--- src/rtl/pattern_match_ctrl.sv ---
// rtl/pattern_match_ctrl.sv - programmable serial pattern detector with start/stop sequencing and hit counter
// Optional feature macro: PM_OVERLAP_EN (overlapping matches when defined)
module pattern_match_ctrl #(
    parameter int PAT_W = 4,
    parameter int CNT_W = 4,
    parameter logic [PAT_W-1:0] DEFAULT_PAT = PAT_W'(4'b1101)
) (
    input  logic             clk,
    input  logic             reset,
    input  logic             load,
    input  logic [PAT_W-1:0] pat_in,
    input  logic [CNT_W-1:0] tgt_in,
    input  logic             start,
    input  logic             stop,
    input  logic             w,
    output logic             match,
    output logic [CNT_W-1:0] count,
    output logic             busy,
    output logic             done
);

    localparam int FILL_W = $clog2(PAT_W + 1);
    localparam logic [FILL_W-1:0] FILL_FULL = FILL_W'(PAT_W);

    typedef enum logic [1:0] {
        S_IDLE  = 2'd0,
        S_ARMED = 2'd1,
        S_DONE  = 2'd2
    } state_t;

    state_t            state;
    logic [PAT_W-1:0]  pattern;
    logic [CNT_W-1:0]  target;
    logic [PAT_W-1:0]  history;
    logic [FILL_W-1:0] fill;

    logic [PAT_W-1:0]  hist_next;
    logic [FILL_W-1:0] fill_next;
    logic [CNT_W-1:0]  count_inc;
    logic              hit;

    // Next shift-window contents and hit detection for the bit sampled this edge
    always_comb begin
        hist_next = {history[PAT_W-2:0], w};
        fill_next = (fill == FILL_FULL) ? fill : fill + 1'b1;
        count_inc = (count == '1) ? count : count + 1'b1;
        hit       = (hist_next == pattern) && (fill_next == FILL_FULL);
    end

    // Controller FSM with registered outputs; reset takes priority over everything
    always_ff @(posedge clk) begin
        if (reset) begin
            state   <= S_IDLE;
            match   <= 1'b0;
            count   <= '0;
            busy    <= 1'b0;
            done    <= 1'b0;
            pattern <= DEFAULT_PAT;
            target  <= '0;
            history <= '0;
            fill    <= '0;
        end else begin
            match <= 1'b0;
            case (state)
                S_IDLE: begin
                    if (load) begin
                        pattern <= pat_in;
                        target  <= tgt_in;
                    end
                    if (start && !stop) begin
                        state   <= S_ARMED;
                        busy    <= 1'b1;
                        count   <= '0;
                        history <= '0;
                        fill    <= '0;
                    end
                end
                S_ARMED: begin
                    if (stop) begin
                        state <= S_IDLE;
                        busy  <= 1'b0;
                    end else if (start) begin
                        count   <= '0;
                        history <= '0;
                        fill    <= '0;
                    end else begin
                        history <= hist_next;
                        fill    <= fill_next;
                        if (hit) begin
                            match <= 1'b1;
                            count <= count_inc;
`ifndef PM_OVERLAP_EN
                            // Non-overlapping: next hit needs a completely fresh window
                            history <= '0;
                            fill    <= '0;
`endif
                            if ((target != '0) && (count_inc == target)) begin
                                state <= S_DONE;
                                busy  <= 1'b0;
                                done  <= 1'b1;
                            end
                        end
                    end
                end
                S_DONE: begin
                    if (stop) begin
                        state <= S_IDLE;
                        done  <= 1'b0;
                    end else if (start) begin
                        state   <= S_ARMED;
                        busy    <= 1'b1;
                        done    <= 1'b0;
                        count   <= '0;
                        history <= '0;
                        fill    <= '0;
                    end
                end
                default: begin
                    state <= S_IDLE;
                    busy  <= 1'b0;
                    done  <= 1'b0;
                end
            endcase
        end
    end

endmodule

--- config.mk ---
export PLATFORM = asap7
export DESIGN_NAME = pattern_match_ctrl
export DESIGN_NICKNAME = d
export VERILOG_FILES = /design/src/rtl/pattern_match_ctrl.sv
export SDC_FILE = /design/constraint.sdc
export NUM_CORES = 1
export LEC_CHECK = 0
export BUFFER_PORTS_ARGS = -buffer_cell BUFx2_ASAP7_75t_R
export CAP_MARGIN = 20
export CORE_UTILIZATION = 47
export CORNER = BC
export CTS_CLUSTER_DIAMETER = 40
export DETAILED_ROUTE_END_ITERATION = 6
export PLACE_DENSITY_LB_ADDON = 0.05
export SLEW_MARGIN = 20
export SYNTH_ARGS = -nofsm -noshare
export SYNTH_HDL_FRONTEND = slang
export SYNTH_SLANG_ARGS = --single-unit
--- constraint.sdc ---
# times in ps, capacitances in fF
create_clock -name clk -period 265 [get_ports clk]
set_clock_uncertainty 15 [all_clocks]
set_input_delay 26.5 -clock clk [delete_from_list [all_inputs] [get_ports clk]]
set_output_delay 26.5 -clock clk [all_outputs]
set_load 2 [all_outputs]
--- asap7_excerpts/config.mk ---
# Excerpt of asap7/config.mk
# The design's config.mk overrides what is set with ?=.
export DONT_USE_CELLS          = *x1p*_ASAP7* *xp*_ASAP7*
export DONT_USE_CELLS          += SDF* ICG*
export IO_PLACER_H             ?= M4
export IO_PLACER_V             ?= M5
export MIN_ROUTING_LAYER       ?= M2
export MIN_CLK_ROUTING_LAYER   ?= M4
export MAX_ROUTING_LAYER       ?= M7
--- asap7_excerpts/tech.lef ---
# Excerpt of asap7/lef/asap7_tech_1x_201209.lef
LAYER M1
  TYPE ROUTING ;
  DIRECTION VERTICAL ;
  PITCH 0.036 ;
  WIDTH 0.018 ;
END M1
LAYER M2
  TYPE ROUTING ;
  DIRECTION HORIZONTAL ;
  WIDTH 0.018 ;
  PITCH 0.045 0.036 ;
END M2
LAYER M3
  TYPE ROUTING ;
  DIRECTION VERTICAL ;
  PITCH 0.036 ;
  WIDTH 0.018 ;
END M3
LAYER M4
  TYPE ROUTING ;
  DIRECTION HORIZONTAL ;
  PITCH 0.048 ;
  WIDTH 0.024 ;
END M4
LAYER M5
  TYPE ROUTING ;
  DIRECTION VERTICAL ;
  PITCH 0.048 ;
  WIDTH 0.024 ;
END M5
LAYER M6
  TYPE ROUTING ;
  DIRECTION HORIZONTAL ;
  PITCH 0.064 ;
  WIDTH 0.032 ;
END M6
LAYER M7
  TYPE ROUTING ;
  DIRECTION VERTICAL ;
  PITCH 0.064 ;
  WIDTH 0.032 ;
  TYPE ROUTING ;
  DIRECTION VERTICAL ;
END M7
# Excerpt of asap7/lef/asap7sc7p5t_28_R_1x_220121a.lef
SITE asap7sc7p5t
  CLASS CORE ;
  SIZE 0.054 BY 0.270 ;
END asap7sc7p5t
--- asap7_excerpts/setRC.tcl ---
# Excerpt of asap7/setRC.tcl
# kohm/um and fF/um, for estimates until the routed wires are extracted.
set_layer_rc -layer M2 -resistance 4.62311E-02 -capacitance 1.84542E-01
set_layer_rc -layer M3 -resistance 3.63251E-02 -capacitance 1.53955E-01
set_layer_rc -layer M4 -resistance 2.03083E-02 -capacitance 1.89434E-01
set_layer_rc -layer M5 -resistance 1.93005E-02 -capacitance 1.71593E-01
set_layer_rc -layer M6 -resistance 1.18619E-02 -capacitance 1.76146E-01
set_layer_rc -layer M7 -resistance 1.25311E-02 -capacitance 1.47030E-01
set_wire_rc -signal -resistance 3.23151E-02 -capacitance 1.73323E-01
set_wire_rc -clock -resistance 5.13971E-02 -capacitance 1.44549E-01
--- asap7_excerpts/cells.lib ---
/* An excerpt, not the whole library; the values are those that the flow read. It holds, for a
   selection of cell families, the type with the most instances after synthesis of the first run. It
   also covers part of the worst setup path after synthesis of the first run. Some of that path's
   arcs have their delay table, in full. Where several tables fit an arc's edges, the slowest sets
   its delay; tables that set no delay on this path are left out. The other tables are samples, cut
   to their first index points. Units and nominal conditions, the same in each file, are given once.
   Other cells, attributes and tables are omitted. */
/* asap7/lib/NLDM/asap7sc7p5t_INVBUF_RVT_FF_nldm_220122.lib.gz */
library (asap7sc7p5t_INVBUF_RVT_FF_nldm_211120) {
  delay_model : table_lookup;
  capacitive_load_unit (1,ff);
  leakage_power_unit : "1pW";
  time_unit : "1ps";
  voltage_unit : "1V";
  nom_temperature : 0;
  nom_voltage : 0.77;
  operating_conditions (PVT_0P77V_0C) {
    process : 1;
    temperature : 0;
    voltage : 0.77;
  }
  cell (INVx1_ASAP7_75t_R) {
    area : 0.04374;
    leakage_power () {
      value : 32.6162;
    }
    pin (Y) {
      direction : output;
      function : "!A";
    }
    pin (A) {
      direction : input;
      capacitance : 0.683716;
    }
  }
}
/* asap7/lib/NLDM/asap7sc7p5t_OA_RVT_FF_nldm_211120.lib.gz */
library (asap7sc7p5t_OA_RVT_FF_nldm_211120) {
  lu_table_template (delay_template_7x7_x1) {
    variable_1 : input_net_transition;
    variable_2 : total_output_net_capacitance;
  }
  cell (OA211x2_ASAP7_75t_R) {
    area : 0.11664;
    pin (Y) {
      direction : output;
      function : "(A1 * B * C) + (A2 * B * C)";
      timing () {
        related_pin : "B";
        timing_sense : positive_unate;
        timing_type : combinational;
        when : "(A1 * A2 * C)";
        cell_fall (delay_template_7x7_x1) {
          index_1 ("5, 10, 20, 40, 80, 160, 320");
          index_2 ("1.44, 2.88, 5.76, 11.52, 23.04, 46.08, 92.16");
          values ( \
            "25.5709, 28.4498, 33.0229, 40.6906, 54.6497, 81.6411, 135.344", \
            "27.1545, 30.0301, 34.6137, 42.2793, 56.2518, 83.2508, 136.919", \
            "30.2822, 33.1619, 37.7473, 45.4664, 59.4371, 86.4662, 140.152", \
            "37.2423, 40.0897, 44.6696, 52.339, 66.1468, 93.1346, 146.809", \
            "48.6831, 51.7503, 56.5542, 64.3494, 78.3568, 105.297, 158.872", \
            "65.2794, 68.6959, 73.9071, 82.1731, 96.3258, 123.216, 176.919", \
            "90.0987, 93.9446, 99.7867, 108.586, 123.282, 150.49, 204.032" \
          );
        }
      }
    }
    pin (A1) {
      direction : input;
      capacitance : 0.541166;
    }
    pin (A2) {
      direction : input;
      capacitance : 0.570419;
    }
    pin (B) {
      direction : input;
      capacitance : 0.437017;
    }
    pin (C) {
      direction : input;
      capacitance : 0.447261;
    }
  }
}
/* asap7/lib/NLDM/asap7sc7p5t_SIMPLE_RVT_FF_nldm_211120.lib.gz */
library (asap7sc7p5t_SIMPLE_RVT_FF_nldm_250407) {
  lu_table_template (delay_template_7x7) {
    variable_1 : input_net_transition;
    variable_2 : total_output_net_capacitance;
  }
  cell (AND2x4_ASAP7_75t_R) {
    area : 0.1458;
    pin (Y) {
      direction : output;
      function : "(A * B)";
      timing () {
        related_pin : "B";
        timing_sense : positive_unate;
        timing_type : combinational;
        cell_fall (delay_template_7x7) {
          index_1 ("5, 10, 20, 40, 80, 160, 320");
          index_2 ("2.88, 5.76, 11.52, 23.04, 46.08, 92.16, 184.32");
          values ( \
            "13.4097, 15.6306, 19.4285, 26.3921, 39.9107, 66.7914, 120.504", \
            "15.0591, 17.2763, 21.0805, 28.056, 41.5883, 68.4676, 122.182", \
            "18.1853, 20.4022, 24.2237, 31.2055, 44.7275, 71.606, 125.311", \
            "22.8465, 25.1844, 29.1194, 36.151, 49.6807, 76.5876, 130.276", \
            "29.4255, 31.9446, 36.0334, 43.1891, 56.745, 83.6354, 137.277", \
            "38.9114, 41.6978, 46.0951, 53.4062, 66.9431, 93.8218, 147.538", \
            "52.9285, 56.0654, 60.989, 68.76, 82.4156, 109.209, 162.919" \
          );
        }
      }
    }
    pin (A) {
      direction : input;
      capacitance : 1.12829;
    }
    pin (B) {
      direction : input;
      capacitance : 1.0873;
    }
  }
  cell (NAND2x1_ASAP7_75t_R) {
    area : 0.08748;
    cell_leakage_power : 73.0228;
    leakage_power () {
      value : 73.0228;
    }
    pin (Y) {
      direction : output;
      function : "(!A) + (!B)";
    }
    pin (A) {
      direction : input;
      capacitance : 1.07898;
    }
    pin (B) {
      direction : input;
      capacitance : 1.08055;
    }
  }
  cell (OR3x1_ASAP7_75t_R) {
    area : 0.08748;
    cell_leakage_power : 72.8067;
    leakage_power () {
      value : 72.8067;
    }
    pin (Y) {
      direction : output;
      function : "(A) + (B) + (C)";
    }
    pin (A) {
      direction : input;
      capacitance : 0.653695;
    }
    pin (B) {
      direction : input;
      capacitance : 0.613187;
    }
    pin (C) {
      direction : input;
      capacitance : 0.646268;
    }
  }
}
/* asap7/lib/NLDM/asap7sc7p5t_SEQ_RVT_FF_nldm_220123.lib */
library (asap7sc7p5t_SEQ_RVT_FF_nldm_220123) {
  power_lut_template (passive_power_template_7x1) {
    variable_1 : input_transition_time;
  }
  cell (DFFHQNx1_ASAP7_75t_R) {
    area : 0.2916;
    leakage_power () {
      value : 150.698;
    }
    pin (QN) {
      direction : output;
      function : "IQN";
    }
    pin (CLK) {
      direction : input;
      capacitance : 0.52201;
      internal_power () {
        when : "(!D * !QN)";
        fall_power (passive_power_template_7x1) {
          index_1 ("5, 10");
          values ( \
            "0.729938, 0.724046" \
          );
        }
      }
    }
    pin (D) {
      direction : input;
      capacitance : 0.62135;
    }
    ff (IQN,IQNN) {
      clocked_on : "CLK";
      next_state : "!D";
    }
  }
}
Yosys cells after proc, flatten, opt, wreduce, memory -nomap -nowiden
Index checks and enable logic that the tools add are counted.
Storage, ports and cells
  register bits: 23
  input port bits: 14
  output and inout port bits: 7
  word-level logic and storage cells: 90
Operators by class
  add/sub/neg operators: 2
  equal/unequal tests: 19
  multiplexer cells: 44
  bitwise logic cells: 2
  reduce and logical (&&, ||, !) cells: 14
Operators with widths (count)
  2-to-1 mux 3 bit: 10
  2-to-1 mux 4 bit: 7
  one-hot mux 3 bit (3 select lines): 2
  AND reduction 6 bit: 3
  inequality test 3 bit, second input constant: 5
  2-to-1 mux 1 bit: 14
  2-to-1 mux 2 bit: 7
  inequality test 2 bit, second input constant: 7
  one-hot mux 4 bit (3 select lines): 1
  AND reduction 5 bit: 2
  == test 4 bit: 2
  == test 3 bit, second input constant: 2
  one-hot mux 1 bit (3 select lines): 2
  one-hot mux 2 bit (3 select lines): 1
  adder 4 x 1 -> 4 bit, second input constant: 1
  == test 4 bit, second input constant: 1
  nonzero test 4 bit: 1
  OR reduction 4 bit: 1
  adder 3 x 1 -> 3 bit, second input constant: 1
  logical AND 1 bit: 3
  nonzero test 3 bit: 1
  == test 2 x 1 -> 1 bit, second input constant: 1
  == test 2 bit, second input constant: 1
  logical NOT 2 bit: 1
  other kinds (3): 4

Depth between registers and ports, before layout
Gate-level depths: netlist of the first run.
  word-level depth: 9
  mapped depth: 7
  mapped depth without buffers: 6

Worst setup path after synthesis of the first run
Ideal clock, no wire load.
  kind: reg2reg
  from: register history[0]
  to: register history[0]
  library setup time: 10.1 ps
  arrival: 174.7 ps
  required time: 239.9 ps
  path slack: 65.2 ps
  stages on the path, launching flop included: 7
  buffers on the path: 0
  clock period less this slack: 199.8 ps
  path through: DFFHQNx1 > XOR2x2 > OR4x1 > AO21x2 > AO21x2 > AND2x4 > OA211x2
On the way
  longest elaborated chain between the ends: 6
RTL lines
  start, declared: line 34  | logic [PAT_W-1:0] history;
  start signal, assigned: line 87  | history <= hist_next;
  == test 4 bit: line 47  | hit = (hist_next == pattern) && (fill_next == FILL_FULL);
  logical AND 1 bit: line 47
  2-to-1 mux 3 bit: line 89  | if (hit) begin
  2-to-1 mux 3 bit: line 82  | end else if (start) begin
  2-to-1 mux 3 bit: line 79  | if (stop) begin
  one-hot mux 3 bit (3 select lines): line 64  | case (state)
No other way between the ends. The select of a mux whose other input is x is not followed.
A chain may end at the register's enable or synchronous reset.

Final worst setup path of the first run
  from: register pattern[1]
  to: register state[1]
On the way
  longest elaborated chain between the ends: 4
RTL lines
  start, declared: line 32  | logic [PAT_W-1:0] pattern;
  start signal, assigned: line 67  | pattern <= pat_in;
  == test 4 bit: line 47
  logical AND 1 bit: line 47
  inequality test 3 bit (no source line)
  AND reduction 5 bit (no source line)
  end signal, assigned: line 53  | state <= S_IDLE;
  end signal, assigned: line 71  | state <= S_ARMED;
  end signal, assigned: line 80  | state <= S_IDLE;
  end, declared: line 31  | state_t state;
No other way between the ends.

Use of the excerpt's cells after synthesis of the first run
Instances and area
  DFFHQNx1: count 23, total area 6.707 um2
  NAND2x1: count 16, total area 1.400 um2
  INVx1: count 16, total area 0.700 um2
  OR3x1: count 15, total area 1.312 um2
  OA211x2: count 10, total area 1.166 um2
  AND2x4: count 1, total area 0.146 um2
  types not in the excerpt (22): count 64, total area 7.042 um2
  total: count 145, total area 18.473 um2

Worst setup path after synthesis of the first run, arc by arc
Ideal clock, no wire load.
Start of the path
  kind: reg2reg
  launch clock arrival: 0.0 ps
Arcs
  DFFHQNx1: pins CLK -> QN, edge in and out rise -> rise, input transition 0.0 ps, output load 2.84 fF, arc delay 40.9 ps, arrival at the output 40.9 ps
  XOR2x2: pins B -> Y, edge in and out rise -> fall, input transition 25.7 ps, output load 0.63 fF, arc delay 22.0 ps, arrival at the output 62.8 ps
  OR4x1: pins D -> Y, edge in and out fall -> fall, input transition 6.8 ps, output load 0.64 fF, arc delay 25.4 ps, arrival at the output 88.2 ps
  AO21x2: pins B -> Y, edge in and out fall -> fall, input transition 9.5 ps, output load 4.03 fF, arc delay 23.3 ps, arrival at the output 111.6 ps
  AO21x2: pins A1 -> Y, edge in and out fall -> fall, input transition 14.4 ps, output load 3.46 fF, arc delay 23.6 ps, arrival at the output 135.1 ps
  AND2x4: pins B -> Y, edge in and out fall -> fall, input transition 13.2 ps, output load 1.85 fF, arc delay 15.3 ps, arrival at the output 150.4 ps
  OA211x2: pins B -> Y, edge in and out fall -> fall, input transition 6.3 ps, output load 0.62 fF, arc delay 24.4 ps, arrival at the output 174.7 ps
End of the path
  arrival: 174.7 ps
  required time: 239.9 ps
  path slack: 65.2 ps

==> run summary, run 1 <==
CP Data Arrival Time = 229 ps
Post-CTS Setup Bufs = 0
CTS Hold Bufs = 11
htree depth = 1
TritonCTS sink count = 23
Seq/Total Area, Yosys = 0.363
filler instances = 195
first-pass GRT wire length = 540 um
post-synth top area cell = DFFHQNx1
Multi-input gate area = 10.3 um2
gr ovfl total = 0
clock network latency to the later pin of the worst-skew pair = 36 ps
Final Hold Fails = 0
Flop pwr share = 0.569
Final HPWL DP = 238 um
Yosys reg bits = 23
Switching Fraction = 0.269
Residual DRC = 0
Util after Layout = 0.592
fin crit share = 0.815
minimum clock period after layout = 216 ps
Netlist cell types = 28
post-DR vias/cell = 5.83
outcome = finished, final reports clean
antenna cells = 0
dpl cells = 203
Pins Over Slew Limit = 0
Ports = 21
port bufs = 20
syn_nets = 159
area grow syn2layout = 18.2%
largest net degree at the start of global routing = 17
FMAX = 4630 MHz
RSZ-0062 raised after global routing = false
Total Routed Length = 325 um
Slew headroom = 0.659
final setup TNS = 0 ps
Crit Reg-Reg Startpoint = pattern[1]$_SDFFE_PP0P_
First DRT Iteration DRCs = 14
Setup crit start kind = flop
Num CTS Buffers = 3
Final Wtd Congestion = 0.485
dominant cells by area after synthesis = DFFHQNx1 36%, NAND2x1 7.6%, OR3x1 7.1%, OA211x2 6.3%, AO21x1 5.2%
Syn Inst Count = 145
internal power = 0.184 mW
library cell with the highest instance count after synthesis = DFFHQNx1
row count = 22
synth cell count leaders = 23 x DFFHQNx1, 16 x INVx1, 16 x NAND2x1
final setup vio count = 0
post-synth top area share = 0.363
worst hold path class = in2reg
Cell Pwr Density = 11,500 nW/um2
vias in the first global route = 1,198
mapped cell area = 18.5 um2
CP Capture Type = flop
number of non-filler instances in the completed layout = 218
core area = 36.9 um2
share of cells above drive strength 1 = 0.414
synthesized area per cell = 0.127 um2
Overall Power = 0.252 mW
max cap viols = 0
Die ar. = 68.4 um2
Clock Pin Slew Worst Setup and Hold Paths = 29 ps
Root Buffer = BUFx2
Slew @ Worst Pin = 109 ps
Final ANT Viol Nets = 0
CTS tree = built
GRT Total Usage = 0.0630
Routed WL per cell = 1.49 um
First-pass DRT Iterations = 4
cts repair resizes = 0
asr flop ratio synth = 0
Worst IR Drop VDD = 3290 uV
Clock Path Buffers = 2
Die Y = 8.27 um
WP data required = 278 ps
Storage cell area = 6.71 um2
sw power = 0.0679 mW
YS warnings = 1
Setup CP Type = reg2reg
fin nets = 189
Starting Density = 0.501
Comb pwr share = 0.193
Vias = 1,272
Max FO, Critical Path = 5
Clock Power Share = 0.238
Pleak = 13.4 nW
die width = 8.27 um
critical path launch point = pattern[1]$_SDFFE_PP0P_
Top FF cell, synth = DFFHQNx1
Worst Hold Launch = pat_in[0]
==> cell type report <==
cell class,count,share of cell area
multi-input cells,95,0.470
flip-flops and latches,23,0.307
repair buffers,32,0.108
well taps,44,0.0588
inverters,20,0.0428
clock buffers,4,0.0134
==> per-stage QoR <==
stage / hold WS (ps) / area [um2] / worst slack (ps)
6_report: 0.994 / 21.8 / 49.2
2_1_floorplan: 7.31 / 18.5 / 65.2
3_3_place_gp: 24.3 / 20.7 / 53.6
4_1_cts: 0.601 / 21.8 / 50.6
5_1_grt: 0.162 / 21.8 / 44.2
3_5_place_dp: 26.1 / 20.7 / 50.2
==> kinds of logic after synthesis <==
logic type | share of synthesized area
buffers and inverters | 0.0813
AOI/OAI and AO/OA | 0.242
and+or+nand+nor | 0.234
DFF | 0.363
xor gates and xnor gates | 0.0797
==> worst max-delay path, cell delays in order (launching register included) <==
cell,delay (ps)
DFFHQNx1,48
XOR2x2,24
OR4x1,27
AO21x2,24
AO211x2,21
OR3x1,22
AOI211x1,10
BUFx2,16
==> per-layer routing <==
metal  global-route usage  vias up  wire length (um)
M2                  0.142      667               133
M4                 0.0283       15                19
M5                 0.0180        0                12
M1                      -      546                 -
M7                      0        -                 0
M6                      0        0                 0
M3                  0.120       44               159
==> sequential cells by signal, summed over array words and instances, names as in the netlist <==
signal,cells
count,4
pattern,4
target,4
fill,3
history,3
state,2
busy,1
done,1
match,1
==> path summary, 6_finish.rpt <==
check | end | slack, ps | cells after the start
min | pattern[0]$_SDFFE_PP1P_ | 1 | 3
max | state[1]$_SDFFE_PP0P_ | 49 | 7
max reg2reg | state[1]$_SDFFE_PP0P_ | 49 | 7
min reg2reg | done$_SDFFE_PP0P_ | 27 | 1
==> cell usage in the layout, fill, tap and decap left out <==
cell	instances
OA211x2	10
NOR3x1	1
AND4x1	1
NAND2x1	16
AND2x4	1
AO211x2	1
AO21x1	11
XOR2x1	2
AOI221x1	1
BUFx2	35
INVx2	4
DFFHQNx1	23
OA21x2	5
OR4x1	4
AO32x1	1
AND2x2	1
AOI211x1	2
AO21x2	2
XNOR2x2	4
AOI21x1	5
OR2x2	5
NOR2x1	3
AO221x1	1
XOR2x2	3
OR3x1	15
INVx1	16
BUFx3	1
==> power groups by stage <==
stage	combinational, mW	clock, mW	sequential (mW)
2_1_floorplan	0.0382	0	0.148
3_3_place_gp	0.0450	0	0.149
3_5_place_dp	0.0453	0	0.149
4_1_cts	0.0486	0.0617	0.144
5_1_grt	0.0507	0.0646	0.144
6_report	0.0485	0.0600	0.144
No activity file was read; power rests on OpenSTA's default activity.
==> inputs of run 2 (changes only) <==
==> constraint.sdc (replaced) <==
# times in ps, capacitances in fF
create_clock -name clk -period 220 [get_ports clk]
set_clock_uncertainty 15 [all_clocks]
set_input_delay 22 -clock clk [delete_from_list [all_inputs] [get_ports clk]]
set_output_delay 22 -clock clk [all_outputs]
set_load 2 [all_outputs]
==> run 2 against run 1 <==
Final cell count grew 5.0%. Global-route usage grew 0.27 points. Combinational power rose by 30%. Via count increased by 2.1%. Fmax up 0.79%. Clock-buffer cell count unchanged. Critical path type unchanged. Largest power group unchanged.
==> run summary, run 2 (synthesized netlist as in run 1, its figures left out) <==
minimum clock period after layout = 214 ps (-1.70 ps)
Num CTS Buffers = 3 (unchanged)
GRT Total Usage = 0.0657 (+0.00270)
filler instances = 214 (+9.7%)
vias in the first global route = 1,278 (+6.7%)
M4 Wirelength = 18 um (-5.3%)
Worst Hold Launch = reset
CTS tree = built
CP Capture Type = flop
Final HPWL DP = 242 um (+1.9%)
Total Routed Length = 334 um (+2.8%)
Die ar. = 68.4 um2 (unchanged)
Clock Path Buffers = 2 (unchanged)
first-pass GRT wire length = 571 um (+5.7%)
Storage cell area = 6.71 um2 (unchanged)
Starting Density = 0.501 (unchanged)
FMAX = 4670 MHz (+0.79%)
RSZ-0062 raised after global routing = false
Final Hold Fails = 0 (unchanged)
WL M3 = 160 um (+0.63%)
most frequent cells in the layout = 42 x BUFx2, 23 x DFFHQNx1, 16 x INVx1, 16 x NAND2x1, 15 x OR3x1
Final Wtd Congestion = 0.471 (-2.9%)
fin crit share = 0.973 (+0.159)
most common cell after layout, fill and taps aside = BUFx2
worst r2r path cells = 7 (unchanged)
First-pass DRT Iterations = 3 (-1)
Util after Layout = 0.619 (+0.0273)
largest net degree at the start of global routing = 17 (unchanged)
Vias = 1,299 (+2.1%)
outcome = finished, final reports clean
die width = 8.27 um (unchanged)
Clock Pin Slew Worst Setup and Hold Paths = 30 ps (+2 ps)
Root Buffer = BUFx2
Worst Hold Path Cells = 3 (unchanged)
share of cells above drive strength 1 = 0.449 (+0.0349)
Cell Pwr Density = 14,700 nW/um2 (+27%)
biggest regs = count: 4 flops, pattern: 4 flops, target: 4 flops
First DRT Iteration DRCs = 19 (+5)
Max FO, Critical Path = 5 (unchanged)
row count = 22 (unchanged)
Routed WL per cell = 1.46 um (-2.2%)
core area = 36.9 um2 (unchanged)
Slew @ Worst Pin = 104 ps (-4.93 ps)
antenna cells = 0 (unchanged)
CP Data Arrival Time = 228 ps (about the same)
port bufs = 20 (unchanged)
final setup TNS = 0 ps (unchanged)
final setup vio count = 0 (unchanged)
Pins Over Slew Limit = 0 (unchanged)
Routed M2 length = 142 um (+6.8%)
Placement Cell Area = 20.9 um2 (+0.84%)
Pleak = 14.4 nW (+7.2%)
max cap viols = 0 (unchanged)
worst hold path class = in2reg
Ports = 21 (unchanged)
DR top layer = M5
Setup crit start kind = flop
fin nets = 200 (+5.8%)
Multi-input gate area = 10.3 um2 (unchanged)
clock network latency to the later pin of the worst-skew pair = 37 ps (about the same)
post-DR vias/cell = 5.67 (-2.8%)
TritonCTS sink count = 23 (unchanged)
htree depth = 1 (unchanged)
Worst IR Drop VDD = 3890 uV (+18%)
Slew headroom = 0.675 (+0.0154)
Final ANT Viol Nets = 0 (unchanged)
Residual DRC = 0 (unchanged)
cts repair resizes = 0 (unchanged)
Setup CP Type = reg2reg
Non-Filler Cell Area, Final = 22.8 um2 (+4.6%)
gr ovfl total = 0 (unchanged)
critical path launch point = history[0]$_SDFFE_PP0P_
Die Y = 8.27 um (unchanged)
WP data required = 234 ps (-44 ps)
Crit Reg-Reg Startpoint = history[0]$_SDFFE_PP0P_
area grow syn2layout = 23.6%
-- run 2: worst max-delay path, cell delays in order (launching register included) --
cell      delay (ps)
DFFHQNx1          49
XOR2x2            23
OR4x1             26
AO21x2            23
AO211x2           20
OR3x1             22
AOI211x1          10
BUFx2             16
-- run 2: layer usage --
metal,up-vias,track usage
M4,15,0.0233
M2,668,0.146
M7,-,0
M1,569,-
M3,47,0.129
M5,0,0.0213
M6,0,0
-- run 2: path summary, 6_finish.rpt --
path	to	slack (ps)
setup / recovery	state[1]$_SDFFE_PP0P_	6
setup reg to reg	state[1]$_SDFFE_PP0P_	6
hold reg to reg	done$_SDFFE_PP0P_	26
hold / removal	fill[0]$_SDFFE_PP0P_	1
-- run 2: repair_timing --
action | CTS | global route
setup endpoints to repair | 0 | 1
hold endpoints to repair | 17 | 0
setup buffers | 0 | 1
hold buffers | 19 | 0
-- run 2: report_power, final --
group / switching [mW] / internal, mW / total [mW]
Clock: 0.0502 / 0.0495 / 0.0997
Combinational: 0.0279 / 0.0351 / 0.0630
Sequential: 0.00716 / 0.165 / 0.172
-- run 2: metrics by stage --
| stage | setup slack (ps) | std cells | power [mW] | hold WS [ps] |
|---|---|---|---|---|
| after detailed placement | 12.2 | 205 | 0.234 | 22.8 |
| after global routing | 0.0840 | 229 | 0.344 | 1.72 |
| final | 5.86 | 229 | 0.335 | 0.990 |
| after global placement | 15.4 | 205 | 0.234 | 22.4 |
| after floorplan | 20.2 | 145 | 0.224 | 2.81 |
| after CTS | 5.03 | 228 | 0.336 | 1.06 |
-- run 2: cell type report --
type | count | area share
clock buffer | 4 | 0.0198
inverter | 20 | 0.0409
multi-input combinational | 95 | 0.450
sequential | 23 | 0.294
tap | 44 | 0.0562
timing repair buffer | 43 | 0.140
==> inputs of run 3 (changes only) <==
--- a/config.mk
+++ b/config.mk
@@ -7,7 +7,9 @@
 export LEC_CHECK = 0
 export BUFFER_PORTS_ARGS = -buffer_cell BUFx2_ASAP7_75t_R
 export CAP_MARGIN = 20
-export CORE_UTILIZATION = 47
+export CELL_PAD_IN_SITES_DETAIL_PLACEMENT = 0
+export CELL_PAD_IN_SITES_GLOBAL_PLACEMENT = 2
+export CORE_UTILIZATION = 36
 export CORNER = BC
 export CTS_CLUSTER_DIAMETER = 40
 export DETAILED_ROUTE_END_ITERATION = 6
==> run 3 against run 2 <==
The run now ends with hold timing unresolved. Final cell count is 3.9% higher. Combinational power is 1% higher. Total power decreased by 7.4%. Sequential share of layout area shrank 0.20 points. Global-route usage shrank 1.3 points. Sequential power is essentially flat. Critical path depth stayed put. Critical path type unchanged. Largest cell class unchanged.
==> run summary, run 3 (synthesized netlist as in run 1, its figures left out) <==
first-pass GRT wire length = 579 um (+1.4%)
dpl ws = 12.9 ps (+0.767 ps)
final setup TNS = 0 ps (unchanged)
Post-CTS Setup Bufs = 0 (unchanged)
Clock Path Buffers = 2 (unchanged)
WP data required = 234 ps (about the same)
Non-Filler Cell Area, Final = 23.0 um2 (+0.70%)
Final ANT Viol Nets = 0 (unchanged)
most common cell after layout, fill and taps aside = BUFx2
vias in the first global route = 1,312 (+2.7%)
clock network latency to the later pin of the worst-skew pair = 37 ps (about the same)
Setup crit start kind = flop
Residual DRC = 0 (unchanged)
biggest regs = count: 4 flops, pattern: 4 flops, target: 4 flops
outcome = finished, violations left
Slew headroom = 0.841 (+0.166)
Vias = 1,389 (+6.9%)
largest net degree at the start of global routing = 17 (unchanged)
row count = 26 (+18%)
Pleak = 14.2 nW (-0.80%)
Die Y = 9.16 um (+11%)
filler instances = 253 (+18%)
most frequent cells in the layout = 43 x BUFx2, 23 x DFFHQNx1, 16 x INVx1, 16 x NAND2x1, 15 x OR3x1
First-pass DRT Iterations = 2 (-1)
antenna cells = 0 (unchanged)
die width = 9.16 um (+11%)
Slew @ Worst Pin = 50.9 ps (-53.2 ps)
Setup CP Type = reg2reg
Final Wtd Congestion = 0.527 (+12%)
Routed WL per cell = 1.42 um (-2.6%)
fin nets = 201 (+0.50%)
Num CTS Buffers = 3 (unchanged)
Fin Hold WS = -0.612 ps (-1.60 ps)
post-DR vias/cell = 5.84 (+2.9%)
worst hold path class = in2reg
port bufs = 20 (unchanged)
area grow syn2layout = 24.5%
Max FO, Critical Path = 5 (unchanged)
CP Data Arrival Time = 229 ps (about the same)
Ports = 21 (unchanged)
CP Cell Sequence = XOR2x2 > OR4x1 > AO21x2 > AO211x2 > OR3x1 > AOI211x1 > BUFx2
CP Capture Type = flop
RSZ-0062 raised after global routing = false
First DRT Iteration DRCs = 25 (+6)
Final Hold Fails = 1 (+1)
FMAX = 4670 MHz (about the same)
htree depth = 1 (unchanged)
minimum clock period after layout = 214 ps (+0.188 ps)
gr ovfl total = 0 (unchanged)
core area = 50.0 um2 (+36%)
max cap viols = 0 (unchanged)
Final HPWL DP = 255 um (+5.0%)
share of cells above drive strength 1 = 0.452 (+0.00296)
TritonCTS sink count = 23 (unchanged)
Total Routed Length = 338 um (+1.2%)
fin crit share = 0.974 (about the same)
Pins Over Slew Limit = 0 (unchanged)
Cell Pwr Density = 13,500 nW/um2 (-8.0%)
Root Buffer = BUFx2
failing checks = hold timing
GRT Total Usage = 0.0525 (-0.0132)
Worst path max stage delay = 49 ps (about the same)
CTS tree = built
Placement Cell Area = 21.3 um2 (+2.0%)
Worst IR Drop VDD = 2300 uV (-41%)
Clock Pin Slew Worst Setup and Hold Paths = 30 ps (about the same)
Final WS setup = 5.67 ps (-0.188 ps)
CP max stage cell = DFFHQNx1
final setup vio count = 0 (unchanged)
Starting Density = 0.369 (-0.132)
Die ar. = 84.0 um2 (+23%)
## run 3: cell types whose count changed in the layout (fill, tap and decap cells not counted)
cell / previous run / this run
BUFx2: 42 / 43
BUFx3: 4 / 5
BUFx12: 1 / 0
## run 3: cell type report
cell class	instances	area [um2]	area share
Clock buffer	4	0.292	0.0127
Inverter	20	0.933	0.0406
Multi-Input combinational cell	95	10.3	0.446
Timing Repair Buffer	44	3.28	0.143
Tap cell	52	1.52	0.0659
Sequential cell	23	6.71	0.292
## run 3: stage by stage
step / power, mW / utilization / hold WS, ps / instances
detailed placement: 0.235 / 0.426 / 22.8 / 215
global route: 0.319 / 0.459 / 0.587 / 238
global placement: 0.235 / 0.426 / 23.4 / 215
CTS: 0.312 / 0.459 / 0.981 / 238
finish: 0.310 / 0.459 / -0.612 / 238
floorplan: 0.224 / - / 2.81 / 145
## run 3: power breakdown
| group | internal [mW] | switching [mW] | total (mW) | leakage (nW) |
|---|---|---|---|---|
| Clock | 0.0245 | 0.0501 | 0.0745 | 0.174 |
| Sequential | 0.165 | 0.00707 | 0.172 | 3.66 |
| Combinational | 0.0355 | 0.0281 | 0.0636 | 10.4 |
## run 3: critical path: cells and delay by family, from the launching register on
kind                   cells  cell delay [ps]
flip-flops                 1               49
AO/OA/AOI/OAI              3               55
buffers and inverters      1               16
AND/OR/NAND/NOR            2               47
XOR/XNOR                   1               23
## run 3: routing by layer
layer	wire, um	vias up	track usage
M4	19	12	0.0182
M2	151	753	0.118
M7	0	-	0
M5	7	0	0.0145
M6	0	0	0
M3	160	54	0.104
M1	-	570	-
## run 3: final timing paths
check,startpoint,to,slack (ps),cells after the start
worst max-delay path,history[0]$_SDFFE_PP0P_,state[1]$_SDFFE_PP0P_,6,7
worst min-delay path,reset,fill[0]$_SDFFE_PP0P_,-0.6,3
worst max register to register,history[0]$_SDFFE_PP0P_,state[1]$_SDFFE_PP0P_,6,7
worst min register to register,done$_SDFFE_PP0P_,done$_SDFFE_PP0P_,26,1
## run 3: timing repair
action	in CTS	in global routing
setup endpoints to repair	0	0
resized for setup	0	0
hold buffers	19	0
hold endpoints to repair	17	0
